<file path="src/rtl/dat_serializer.sv">
// dat_serializer: serializes N-bit words onto an M-line SD DAT bus, MSB nibble first, with start/stop framing.
// Per-line CRC16 (x^16+x^12+x^5+1) is appended when DAT_SERIALIZER_CRC16_EN is defined.
module dat_serializer #(
  parameter int N           = 32,
  parameter int M           = 4,
  parameter int BLOCK_WORDS = 128
) (
  input  logic         sd_clock,
  input  logic         reset,
  input  logic         start,
  input  logic [N-1:0] word_in,
  input  logic         word_valid,
  output logic         word_ready,
  output logic [M-1:0] serial,
  output logic         serial_oe,
  output logic         busy,
  output logic         block_done,
  output logic         underrun
);

  localparam int NIBS   = N / M;
  localparam int NIB_W  = (NIBS > 1) ? $clog2(NIBS) : 1;
  localparam int WORD_W = (BLOCK_WORDS > 1) ? $clog2(BLOCK_WORDS) : 1;
  localparam logic [NIB_W-1:0]  NIB_LAST  = NIB_W'(NIBS - 1);
  localparam logic [WORD_W-1:0] WORD_LAST = WORD_W'(BLOCK_WORDS - 1);

`ifdef DAT_SERIALIZER_CRC16_EN
  typedef enum logic [2:0] {S_IDLE, S_START, S_DATA, S_CRC, S_STOP} state_t;
`else
  typedef enum logic [2:0] {S_IDLE, S_START, S_DATA, S_STOP} state_t;
`endif

  state_t            state_q, state_d;
  logic [N-1:0]      shreg_q, shreg_d;
  logic [NIB_W-1:0]  nib_q, nib_d;
  logic [WORD_W-1:0] word_q, word_d;
  logic [M-1:0]      serial_q, serial_d;
  logic              active_q, active_d;
  logic              done_q, done_d;
  logic              urun_q, urun_d;
  logic              handshake;
`ifdef DAT_SERIALIZER_CRC16_EN
  logic [3:0]           crc_cnt_q, crc_cnt_d;
  logic [M-1:0][15:0]   crc_q, crc_d;
`endif

  always_comb begin
    word_ready = (state_q == S_START) ||
                 ((state_q == S_DATA) && (nib_q == NIB_LAST) && (word_q != WORD_LAST));
    handshake  = word_ready && word_valid;
  end

  always_comb begin
    state_d = state_q;
    shreg_d = shreg_q;
    nib_d   = nib_q;
    word_d  = word_q;
    done_d  = 1'b0;
    urun_d  = 1'b0;
`ifdef DAT_SERIALIZER_CRC16_EN
    crc_cnt_d = crc_cnt_q;
    crc_d     = crc_q;
`endif
    case (state_q)
      S_IDLE: begin
        if (start) begin
          state_d = S_START;
          nib_d   = '0;
          word_d  = '0;
`ifdef DAT_SERIALIZER_CRC16_EN
          crc_cnt_d = '0;
          crc_d     = '0;
`endif
        end
      end
      S_START: begin
        if (handshake) begin
          state_d = S_DATA;
          shreg_d = word_in;
        end else begin
          state_d = S_IDLE;
          urun_d  = 1'b1;
        end
      end
      S_DATA: begin
`ifdef DAT_SERIALIZER_CRC16_EN
        // line i carries bit i of the nibble currently on the bus
        for (int unsigned i = 0; i < M; i++) begin
          crc_d[i] = {crc_q[i][14:0], 1'b0} ^
                     ({16{crc_q[i][15] ^ shreg_q[N-M+i]}} & 16'h1021);
        end
`endif
        if (nib_q != NIB_LAST) begin
          nib_d   = nib_q + 1'b1;
          shreg_d = shreg_q << M;
        end else if (word_q == WORD_LAST) begin
`ifdef DAT_SERIALIZER_CRC16_EN
          state_d = S_CRC;
`else
          state_d = S_STOP;
`endif
        end else if (handshake) begin
          shreg_d = word_in;
          nib_d   = '0;
          word_d  = word_q + 1'b1;
        end else begin
          state_d = S_IDLE;
          urun_d  = 1'b1;
        end
      end
`ifdef DAT_SERIALIZER_CRC16_EN
      S_CRC: begin
        for (int unsigned i = 0; i < M; i++) begin
          crc_d[i] = {crc_q[i][14:0], 1'b0};
        end
        crc_cnt_d = crc_cnt_q + 1'b1;
        if (crc_cnt_q == 4'd15) state_d = S_STOP;
      end
`endif
      S_STOP: begin
        state_d = S_IDLE;
        done_d  = 1'b1;
      end
      default: state_d = S_IDLE;
    endcase
  end

  // Outputs are decoded from next-state values so the bus pins come straight from flops.
  always_comb begin
    active_d = (state_d != S_IDLE);
    serial_d = '1;
    case (state_d)
      S_START: serial_d = '0;
      S_DATA:  serial_d = shreg_d[N-1 -: M];
`ifdef DAT_SERIALIZER_CRC16_EN
      S_CRC: begin
        for (int unsigned i = 0; i < M; i++) serial_d[i] = crc_d[i][15];
      end
`endif
      default: serial_d = '1;
    endcase
  end

  always_ff @(posedge sd_clock or negedge reset) begin
    if (!reset) begin
      state_q  <= S_IDLE;
      shreg_q  <= '0;
      nib_q    <= '0;
      word_q   <= '0;
      serial_q <= '1;
      active_q <= 1'b0;
      done_q   <= 1'b0;
      urun_q   <= 1'b0;
`ifdef DAT_SERIALIZER_CRC16_EN
      crc_cnt_q <= '0;
      crc_q     <= '0;
`endif
    end else begin
      state_q  <= state_d;
      shreg_q  <= shreg_d;
      nib_q    <= nib_d;
      word_q   <= word_d;
      serial_q <= serial_d;
      active_q <= active_d;
      done_q   <= done_d;
      urun_q   <= urun_d;
`ifdef DAT_SERIALIZER_CRC16_EN
      crc_cnt_q <= crc_cnt_d;
      crc_q     <= crc_d;
`endif
    end
  end

  always_comb begin
    serial     = serial_q;
    serial_oe  = active_q;
    busy       = active_q;
    block_done = done_q;
    underrun   = urun_q;
  end

endmodule

</file>
<file path="config.mk">
export PLATFORM = ihp-sg13g2
export DESIGN_NAME = dat_serializer
export DESIGN_NICKNAME = d
export VERILOG_FILES = /design/src/rtl/dat_serializer.sv
export SDC_FILE = /design/constraint.sdc
export NUM_CORES = 1
export LEC_CHECK = 0
export ABC_AREA = 1
export BUFFER_PORTS_ARGS = -buffer_cell sg13g2_buf_2
export CAP_MARGIN = 40
export CORE_MARGIN = 22
export CORE_UTILIZATION = 26
export CTS_CLUSTER_SIZE = 5
export DETAILED_ROUTE_END_ITERATION = 10
export HOLD_SLACK_MARGIN = 0.12
export PLACE_DENSITY = 0.42
export SYNTH_ARGS = -nofsm -noshare
export SYNTH_HDL_FRONTEND = slang
export SYNTH_SLANG_ARGS = --single-unit
</file>
<file path="constraint.sdc">
create_clock -name sd_clock -period 1.2 [get_ports sd_clock]
set_clock_uncertainty 0.05 [all_clocks]
set_input_delay 0.06 -clock sd_clock [delete_from_list [all_inputs] [get_ports sd_clock]]
set_output_delay 0.06 -clock sd_clock [all_outputs]
set_load 0.02 [all_outputs]
</file>
==> results of run 1 <==
-- cell families after synthesis --
group	Yosys count	synth area share (%)
simple gates	157	30.5
compound gates	23	5.66
flops	47	57.1
buf+inv	36	5.67
xor+xnor	3	1.08
-- critical path, delay by kind of cell, from the launching register on --
family | cells | cell delay (ns)
AND/OR/NAND/NOR | 8 | 0.60
flip-flops | 1 | 0.19
buffers and inverters | 3 | 0.29
-- layer usage --
layer | part of all wire, % | GRT usage, % | vias to the layer above
Metal5 | 0 | 0 | -
Metal1 | - | - | 1174
Metal4 | 0.54 | 0 | 0
Metal3 | 43 | 6.71 | 7
Metal2 | 56 | 11.0 | 859
-- flip-flops by register name, indices dropped and copies added (netlist names) --
name	flops
shreg_q	28
word_q	7
serial	4
nib_q	3
state_q	2
block_done	1
busy	1
underrun	1
-- Yosys cell counts, drive strengths merged --
cell / number / area [sq um]
nand2: 109 / 806
dfrbpq: 47 / 2300
nand3: 29 / 263
inv: 27 / 147
nor2: 12 / 90.7
o21ai: 11 / 99.8
buf: 9 / 81.6
a22oi: 6 / 65.1
a21oi: 5 / 50.8
nor3: 3 / 34.5
nand2b: 2 / 18.1
xor2: 2 / 29.0
a21o: 1 / 12.7
nand4: 1 / 10.9
nor2b: 1 / 9.07
xnor2: 1 / 14.5
-- cell type report --
cell class / count / area (sq um) / area share, %
clock inverters: 1 / 5.44 / 0.0935
multi-input cells: 183 / 1570 / 26.9
inverters: 27 / 149 / 2.56
flip-flops and latches: 47 / 2310 / 39.6
repair buffers: 142 / 1620 / 27.9
clock buffers: 15 / 174 / 2.99
-- per-stage QoR --
stage	util, %	power, uW
3_3_place_gp	32.0	4450
2_1_floorplan	-	3920
5_1_grt	38.7	5890
6_report	38.7	5570
4_1_cts	37.7	5350
3_5_place_dp	32.0	4460
-- where the power goes --
part / switching [uW] / internal (uW)
Clock: 362 / 335
Combinational: 886 / 887
Sequential: 175 / 2920
-- path summary, 6_finish.rpt --
| check | start | end | slack [ns] | cells past startpoint |
|---|---|---|---|---|
| max reg2reg | word_q[0] | shreg_q[17] | -0.04 | 11 |
| min | word_valid | underrun | 0.15 | 6 |
| max in group asynchronous | reset | shreg_q[17] | 0.33 | 4 |
| min reg2reg | shreg_q[2] | shreg_q[2] | 0.24 | 2 |
| max | word_q[0] | shreg_q[17] | -0.04 | 11 |
| min in group asynchronous | reset | shreg_q[27] | 0.45 | 3 |
-- what timing repair did --
| item | CTS | global route |
|---|---|---|
| setup endpoints to repair | 43 | 46 |
| endpoints found under the hold margin | 37 | 0 |
| hold buffers | 35 | 0 |
| pin swaps | 1 | 6 |
| setup buffers | 6 | 5 |
| gates resized for setup | 13 | 18 |
==> flow_metrics.env, run 1 <==
export IMPL_critPathMaxStageDelay_ns=0.19
export IMPL_ys_warn_count=1
export IMPL_cp_end_kind="flip-flop"
export IMPL_drc=0
export IMPL_root_buffer="buf_4"
export IMPL_ys_types=22
export IMPL_fmax_mhz=806
export IMPL_pre_cts_ws_ns=-0.0683
export IMPL_path_class="flip-flop to flip-flop"
export IMPL_rsz0062_at_grt="true"
export IMPL_vias_per_cell=4.92
export IMPL_antenna_found_initial=0
export IMPL_die_area_sq_um=28400
export IMPL_start_kind="flip-flop"
export IMPL_period_share_pct=103
export IMPL_finalHoldViolations=0
export IMPL_clk_path_buf_depth=2
export IMPL_fp_row_count=32
export IMPL_dp_hpwl_um=6360
export IMPL_crit_required_ns=1.27
export IMPL_area_growth_pct=44.3
export IMPL_final_cell_mix="91 x nand2_1, 54 x buf_2, 49 x buf_1"
export IMPL_p_per_area_nw_per_um2=956
export IMPL_core_area_sq_um=15000
export IMPL_nets=446
export IMPL_tightest_slew_ns=0.246
export IMPL_layout_cells_non_filler=415
export IMPL_fillCellCount=990
export IMPL_vias=2040
export IMPL_pin_count=45
export IMPL_finalSetupViolations=37
export IMPL_metal2Wirelength_um=4730
export IMPL_status="complete, but fails checks"
export IMPL_cts_buffers=9
export IMPL_final_common_cell="nand2_1"
export IMPL_violations="negative setup slack"
export IMPL_cts_htree_levels=3
export IMPL_routed_wl_metal4_um=45
export IMPL_cp_cell_sequence="nand2_2 > nor3_2 > nand4_1 > buf_1 > nand2_2 > nand3_1 > nand2_2 > buf_8 > buf_2 > nand2_1 > nand3_1"
export IMPL_ys_seq_area_share_pct=57.1
export IMPL_tns_ns=-0.769
export IMPL_initial_core_util_pct=26.8
export IMPL_grt_use_total_pct=4.31
export IMPL_report_final_slew_viol_count=0
export IMPL_syn_area_per_cell_sq_um=15.2
export IMPL_dp_cells=355
export IMPL_drt_wl_total_um=8410
export IMPL_metal3WireLength_um=3630
export IMPL_first_pass_iters=4
export IMPL_max_cap_violations=0
export IMPL_die_h_um=169
export IMPL_crit_arrival_ns=1.31
export IMPL_synth_seq_cells=47
export IMPL_drtAntennaViolNets=0
export IMPL_syn_cell_area_sq_um=4040
export IMPL_drt_iter0_markers=81
export IMPL_tapCellCount=0
export IMPL_cts_tree="done"
export IMPL_cpMaxStageDelayCell="dfrbpq_2"
export IMPL_num_antenna_cells=0
export IMPL_grt_pass1_vias=2216
export IMPL_final_area_sq_um=5820
export IMPL_die_width_um=169
export IMPL_wire_per_inst_um=20.3
export IMPL_hold_ws_ns=0.145
export IMPL_fin_ws_ns=-0.0405
export IMPL_leakage_uw=0.605
export IMPL_io_buffers=44
export IMPL_crit_top_cell="nand2_2"
export IMPL_netlist_instances=266
export IMPL_gp_congestion=0.526
export IMPL_peakVddDrop_v=0.0161
export IMPL_clkSinkCount=47
export IMPL_grt_max_degree=9
export IMPL_holdCritPathClass="input pin to flip-flop"
export IMPL_relSlewSlack_pct=90.2
export IMPL_grt_pass1_wl_um=13700
export IMPL_path_max_fanout=6
export IMPL_cts_clk_slew_worst_paths_ns=0.05
export IMPL_overflow=0
export IMPL_dpl_instance_area_sq_um=4820
export IMPL_clock_latency_ns=0.23
export IMPL_drv_fanout=0
export IMPL_finalCriticalPeriod_ns=1.24
export IMPL_synthesis_nets=302
export IMPL_drive_gt1_share_pct=23.9
Power figures use the tool's default switching activity.
==> run 2, diff against run 1 <==
==> constraint.sdc (replaced) <==
create_clock -name sd_clock -period 1.2 [get_ports sd_clock]
set_clock_uncertainty 0.05 [all_clocks]
set_input_delay 0.24 -clock sd_clock [delete_from_list [all_inputs] [get_ports sd_clock]]
set_output_delay 0.24 -clock sd_clock [all_outputs]
set_load 0.02 [all_outputs]
==> run 2 against run 1 <==
- the run still ends with negative setup slack unresolved
- sequential cell count unchanged
- register-to-register slack worse by 0.03 ns
- worst hold slack worse by 0.0071 ns
- highest routed layer unchanged
==> flow_metrics.env, run 2 (synthesis gave the netlist of run 1 again) <==
export IMPL_relSlewSlack_pct=90.7
export IMPL_clkSinkCount=47
export IMPL_leakage_uw=0.625
export IMPL_grt_pass1_wl_um=13100
export IMPL_root_buffer="buf_4"
export IMPL_final_cell_mix="86 x nand2_1, 52 x buf_2, 44 x dfrbpq_1, 44 x buf_1, 29 x nand3_1"
export IMPL_pin_count=45
export IMPL_holdPathStages=3
export IMPL_r2r_cells=12
export IMPL_drt_iter0_markers=45
export IMPL_metal2Wirelength_um=4320
export IMPL_p_sw_share_pct=25.6
export IMPL_antenna_found_initial=0
export IMPL_pre_cts_ws_ns=-0.213
export IMPL_cpMaxStageDelayCell="dfrbpq_2"
export IMPL_tightest_slew_ns=0.234
export IMPL_cts_htree_levels=3
export IMPL_critical_path_top_delay_family="simple AND/OR/NAND/NOR gates"
export IMPL_clkPwrFrac_pct=12.5
export IMPL_path_max_fanout=2
export IMPL_holdCritPathClass="input pin to flip-flop"
export IMPL_routed_wl_metal4_um=58
export IMPL_cts_buffers=9
export IMPL_period_share_pct=110
export IMPL_report_final_slew_viol_count=0
export IMPL_clk_path_buf_depth=2
export IMPL_metal3WireLength_um=3920
export IMPL_cts_tree="done"
export IMPL_clock_latency_ns=0.23
export IMPL_finalCriticalPeriod_ns=1.32
export IMPL_finalHoldViolations=0
export IMPL_start_kind="flip-flop"
export IMPL_vias_per_cell=5.10
export IMPL_first_pass_iters=4
export IMPL_vias=1950
export IMPL_hold_path_end="shreg_q[22]"
export IMPL_drive_gt1_share_pct=28.5
export IMPL_tns_ns=-1.68
export IMPL_fillCellCount=1007
export IMPL_grt_max_degree=9
export IMPL_r2r_slack_ns=-0.07
export IMPL_cp_end_kind="output port"
export IMPL_fmax_mhz=757
export IMPL_crit_arrival_ns=1.03
export IMPL_finalSetupViolations=29
export IMPL_rsz0062_at_grt="true"
export IMPL_tapCellCount=0
export IMPL_peakVddDrop_v=0.0170
export IMPL_pwr_share_comb_pct=32.5
export IMPL_overflow=0
export IMPL_path_class="flip-flop to output port"
export IMPL_cp_num_buf_inv=2
export IMPL_grt_pass1_vias=2107
export IMPL_gp_congestion=0.524
export IMPL_r2r_end="shreg_q[15]"
export IMPL_num_antenna_cells=0
export IMPL_p_switching_uw=1440
export IMPL_grt_use_total_pct=4.15
export IMPL_io_buffers=44
export IMPL_final_common_cell="nand2_1"
export IMPL_violations="negative setup slack"
export IMPL_p_seq_share_pct=55.0
export IMPL_drv_fanout=0
export IMPL_finalPower_uw=5640
export IMPL_drc=0
export IMPL_nets=413
export IMPL_cp_cell_sequence="nand2_2 > nor3_2 > nand4_1 > nand3_1 > nand2_2 > buf_2 > buf_2"
export IMPL_p_per_area_nw_per_um2=1040
export IMPL_largest_reg_flops=28
export IMPL_core_area_sq_um=15000
export IMPL_die_h_um=169
export IMPL_max_cap_violations=0
export IMPL_area_growth_pct=34.3
export IMPL_internal_power_uw=4190
export IMPL_fin_ws_ns=-0.121
export IMPL_drtAntennaViolNets=0
export IMPL_regMostFlops="shreg_q"
export IMPL_dp_hpwl_um=6430
export IMPL_crit_required_ns=0.91
export IMPL_status="complete, but fails checks"
export IMPL_drt_wl_total_um=8290
export IMPL_wire_per_inst_um=21.7
export IMPL_fp_row_count=32
export IMPL_cts_clk_slew_worst_paths_ns=0.05
export IMPL_initial_core_util_pct=26.8
export IMPL_r2r_start="word_q[0]"
export IMPL_critPathMaxStageDelay_ns=0.20
export IMPL_die_area_sq_um=28400
export IMPL_hold_path_startpoint="word_in[22]"
export IMPL_die_width_um=169
==> run 2: what timing repair did <==
| item | in CTS | in global routing |
|---|---|---|
| pin swaps | 4 | 5 |
| endpoints found under the hold margin | 3 | 2 |
| setup endpoints to repair | 38 | 44 |
| gates resized for setup | 31 | 16 |
| hold buffers | 3 | 2 |
| setup buffers | 6 | 5 |
==> run 2: per-layer routing <==
metal / vias to the layer above / part of all wire [%] / global-route usage, %
Metal5: - / 0 / 0
Metal4: 0 / 0.70 / 0
Metal3: 8 / 47 / 7.08
Metal2: 833 / 52 / 9.78
Metal1: 1109 / - / -
==> run 2: through the flow <==
step / utilization (%) / hold slack (ns) / instances / cell area [sq um]
floorplan: - / 0.212 / 266 / 4060
CTS: 35.3 / 0.120 / 377 / 5310
finish: 36.0 / 0.138 / 382 / 5420
global route: 36.0 / 0.124 / 382 / 5420
detailed placement: 32.1 / 0.231 / 353 / 4830
global placement: 32.0 / 0.228 / 351 / 4810
==> run 2: power by group through the flow <==
stage | Combinational [uW] | Sequential (uW) | Clock [uW]
6_report | 1830 | 3100 | 706
5_1_grt | 2030 | 3140 | 797
4_1_cts | 1770 | 3100 | 731
3_5_place_dp | 1380 | 3120 | 0
3_3_place_gp | 1360 | 3120 | 0
2_1_floorplan | 813 | 3100 | 0
==> run 2: worst max path at each step <==
stage	start	depth (start not counted)	endpoint
2_1_floorplan	word_q[0]	10	shreg_q[16]
3_3_place_gp	word_q[3]	9	shreg_q[27]
3_5_place_dp	word_q[3]	11	shreg_q[24]
4_1_cts	word_q[0]	7	word_ready
5_1_grt	word_q[0]	7	word_ready
6_report	word_q[0]	7	word_ready
==> run 2: layout make-up <==
type / count / area, sq um / share of cell area (%)
clock buffer: 15 / 174 / 3.21
clock inverter: 1 / 5.44 / 0.100
multi-input combinational: 183 / 1590 / 29.3
sequential: 47 / 2310 / 42.6
timing repair buffer: 109 / 1190 / 22.0
inverter: 27 / 151 / 2.78
==> run 2: tightest hold or removal path, delay by kind of cell <==
| family | cells | cell delay, ns |
|---|---|---|
| buffers and inverters | 1 | 0.06 |
| AND/OR/NAND/NOR | 2 | 0.09 |
==> run 3, diff against run 2 <==
- ABC_AREA: 1 -> default
- PLACE_DENSITY: 0.42 -> 0.41
==> run 3 against run 2 <==
- the run still ends with negative setup slack unresolved
- clock power is 8.1% lower
- critical path depth down 2
- combinational power is essentially flat
- non-clock buffer count is 22 higher
- synthesized cell count is 13% higher
- sequential share of layout area is 4.1 points lower
- utilization fell by 2.4 points
- sequential power about the same
- maximum frequency increased by 8.1%
- cell count grew 7.9%
- count of clock-buffer cells in the layout decreased by 6
- setup slack improved by 0.099 ns
- critical path type unchanged
- largest cell class unchanged
==> flow_metrics.env, run 3 <==
export IMPL_root_buffer="buf_4"
export IMPL_synthFlopType="dfrbpq_1"
export IMPL_synthesis_nets=337
export IMPL_drv_fanout=0
export IMPL_holdCritPathClass="input pin to flip-flop"
export IMPL_r2r_start="nib_q[1]"
export IMPL_cts_buffers=9
export IMPL_synth_compound_area_share_pct=7.52
export IMPL_peakVddDrop_v=0.0144
export IMPL_crit_arrival_ns=0.93
export IMPL_drt_wl_total_um=11600
export IMPL_cts_clk_slew_worst_paths_ns=0.05
export IMPL_fillCellCount=1217
export IMPL_synth_comb_area_leader="simple AND/OR/NAND/NOR gates"
export IMPL_p_per_area_nw_per_um2=927
export IMPL_start_kind="flip-flop"
export IMPL_io_buffers=44
export IMPL_relSlewSlack_pct=90.6
export IMPL_vias=2625
export IMPL_path_class="flip-flop to output port"
export IMPL_muxShareOfSynthArea_pct=0
export IMPL_die_width_um=179
export IMPL_synthSimpleGateAreaFrac_pct=36.0
export IMPL_final_area_sq_um=6000
export IMPL_largest_reg_flops=28
export IMPL_dp_hpwl_um=8910
export IMPL_fmax_mhz=818
export IMPL_antenna_found_initial=0
export IMPL_synth_most_common_cell="nand3_1"
export IMPL_final_common_cell="nand3_1"
export IMPL_ys_warn_count=1
export IMPL_rsz0062_at_grt="true"
export IMPL_clock_latency_ns=0.23
export IMPL_dp_cells=382
export IMPL_status="complete, but fails checks"
export IMPL_leakage_uw=0.764
export IMPL_synth_area_leaders="dfrbpq_1 48%, nand4_1 11%, nand3_1 11%"
export IMPL_netlist_instances=301
export IMPL_r2r_slack_ns=-0.01
export IMPL_max_cap_violations=0
export IMPL_fp_row_count=35
export IMPL_cp_end_kind="output port"
export IMPL_overflow=0
export IMPL_cts_tree="done"
export IMPL_syn_area_per_cell_sq_um=15.8
export IMPL_drc=0
export IMPL_crit_path_end="word_ready"
export IMPL_nets=449
export IMPL_dpl_instance_area_sq_um=5530
export IMPL_synthXorXnorAreaFrac_pct=0
export IMPL_fin_ws_ns=-0.0222
export IMPL_cts_htree_levels=3
export IMPL_clkSinkCount=47
export IMPL_first_pass_iters=4
export IMPL_num_antenna_cells=0
export IMPL_drt_iter0_markers=109
export IMPL_report_final_slew_viol_count=0
export IMPL_ys_types=30
export IMPL_grt_pass1_wl_um=17800
export IMPL_grt_pass1_vias=2689
export IMPL_clk_path_buf_depth=2
export IMPL_violations="negative setup slack"
export IMPL_drive_gt1_share_pct=23.8
export IMPL_path_max_fanout=2
export IMPL_initial_core_util_pct=26.6
export IMPL_ys_seq_area_share_pct=48.4
export IMPL_grt_use_total_pct=5.00
export IMPL_grt_max_degree=9
export IMPL_layout_cells_non_filler=412
export IMPL_tightest_slew_ns=0.236
export IMPL_tns_ns=-0.0420
export IMPL_core_area_sq_um=17800
export IMPL_crit_required_ns=0.91
export IMPL_tapCellCount=0
export IMPL_hold_ws_ns=0.140
export IMPL_finalSetupViolations=5
export IMPL_syn_cell_area_sq_um=4750
export IMPL_finalHoldViolations=0
export IMPL_final_cell_mix="56 x nand3_1, 55 x buf_2, 53 x buf_1"
export IMPL_period_share_pct=102
export IMPL_r2r_end="serial[3]"
export IMPL_ys_top_cells_by_count="56 x nand3_1, 50 x nand4_1, 47 x dfrbpq_1"
export IMPL_die_h_um=179
export IMPL_yosys_area_top_type="dfrbpq_1"
export IMPL_finalCriticalPeriod_ns=1.22
export IMPL_synth_top_area_share_pct=48.4
export IMPL_pin_count=45
export IMPL_critical_path_startpoint="word_q[0]"
export IMPL_gp_congestion=0.473
export IMPL_r2r_cells=8
export IMPL_regMostFlops="shreg_q"
export IMPL_vias_per_cell=6.37
export IMPL_area_growth_pct=26.2
export IMPL_wire_per_inst_um=28.1
export IMPL_synth_seq_cells=47
export IMPL_drtAntennaViolNets=0
export IMPL_die_area_sq_um=32100
export IMPL_pre_cts_ws_ns=0.0288
==> run 3: changes by cell type in the layout (fill, tap and decap cells not counted), moves of 6 or more <==
cell / before / now
buf_1: 44 / 53
inv_1: 26 / 15
nand2_1: 86 / 32
and2_1: 0 / 6
nand3_1: 29 / 56
nand2_2: 23 / 1
nand4_1: 1 / 50
a221oi_1: 0 / 10
==> run 3: kinds of logic (layout without fill, tap and decap cells) <==
logic type	count (synthesis)	after routing
buffers and inverters	45	156
AND/OR/NAND/NOR	178	178
flip-flops	47	47
AO/OA/AOI/OAI	31	31
==> run 3: per-stage QoR <==
| stage | power [uW] | utilization (%) |
|---|---|---|
| floorplan | 4020 | - |
| CTS | 5410 | 32.3 |
| global route | 5890 | 33.6 |
| finish | 5560 | 33.6 |
| detailed placement | 4720 | 31.0 |
| global placement | 4720 | 31.0 |
==> run 3: how the worst min path moves through the flow <==
stage | start | endpoint | depth (start not counted)
final | word_in[0] | shreg_q[0] | 3
after global routing | word_in[0] | shreg_q[0] | 3
after CTS | word_in[0] | shreg_q[0] | 3
after detailed placement | shreg_q[24] | serial[0] | 1
after global placement | nib_q[2] | nib_q[2] | 2
after floorplan | shreg_q[24] | serial[0] | 1
==> run 3: layout make-up <==
class	instances	area, sq um	share of cell area [%]
timing repair buffer	131	1390	23.2
inverter	15	83.5	1.39
clock inverter	1	5.44	0.0907
clock buffer	9	131	2.18
sequential	47	2310	38.5
multi-input combinational	209	2080	34.7
==> run 3: what timing repair did <==
item / CTS / global route
hold endpoints to repair: 2 / 1
gates resized for setup: 7 / 20
setup buffers: 7 / 11
hold buffers: 2 / 1
pin swaps: 4 / 46
setup endpoints to repair: 1 / 40
==> run 3: worst max-delay path: stages (launching register included) <==
cell and delay (ns):
dfrbpq_1 0.19, and4_2 0.21, nand2_2 0.07, a21oi_2 0.10
inv_2 0.06, buf_8 0.08
==> run 3: per-layer routing <==
layer | GRT usage [%] | wire length [um]
Metal2 | 12.8 | 6460
Metal3 | 7.82 | 5030
Metal4 | 0 | 84
Metal5 | 0 | 0
==> run 3: where the power goes <==
group | switching, uW | internal (uW) | total (uW)
Combinational | 915 | 897 | 1810
Sequential | 187 | 2910 | 3100
Clock | 369 | 279 | 649
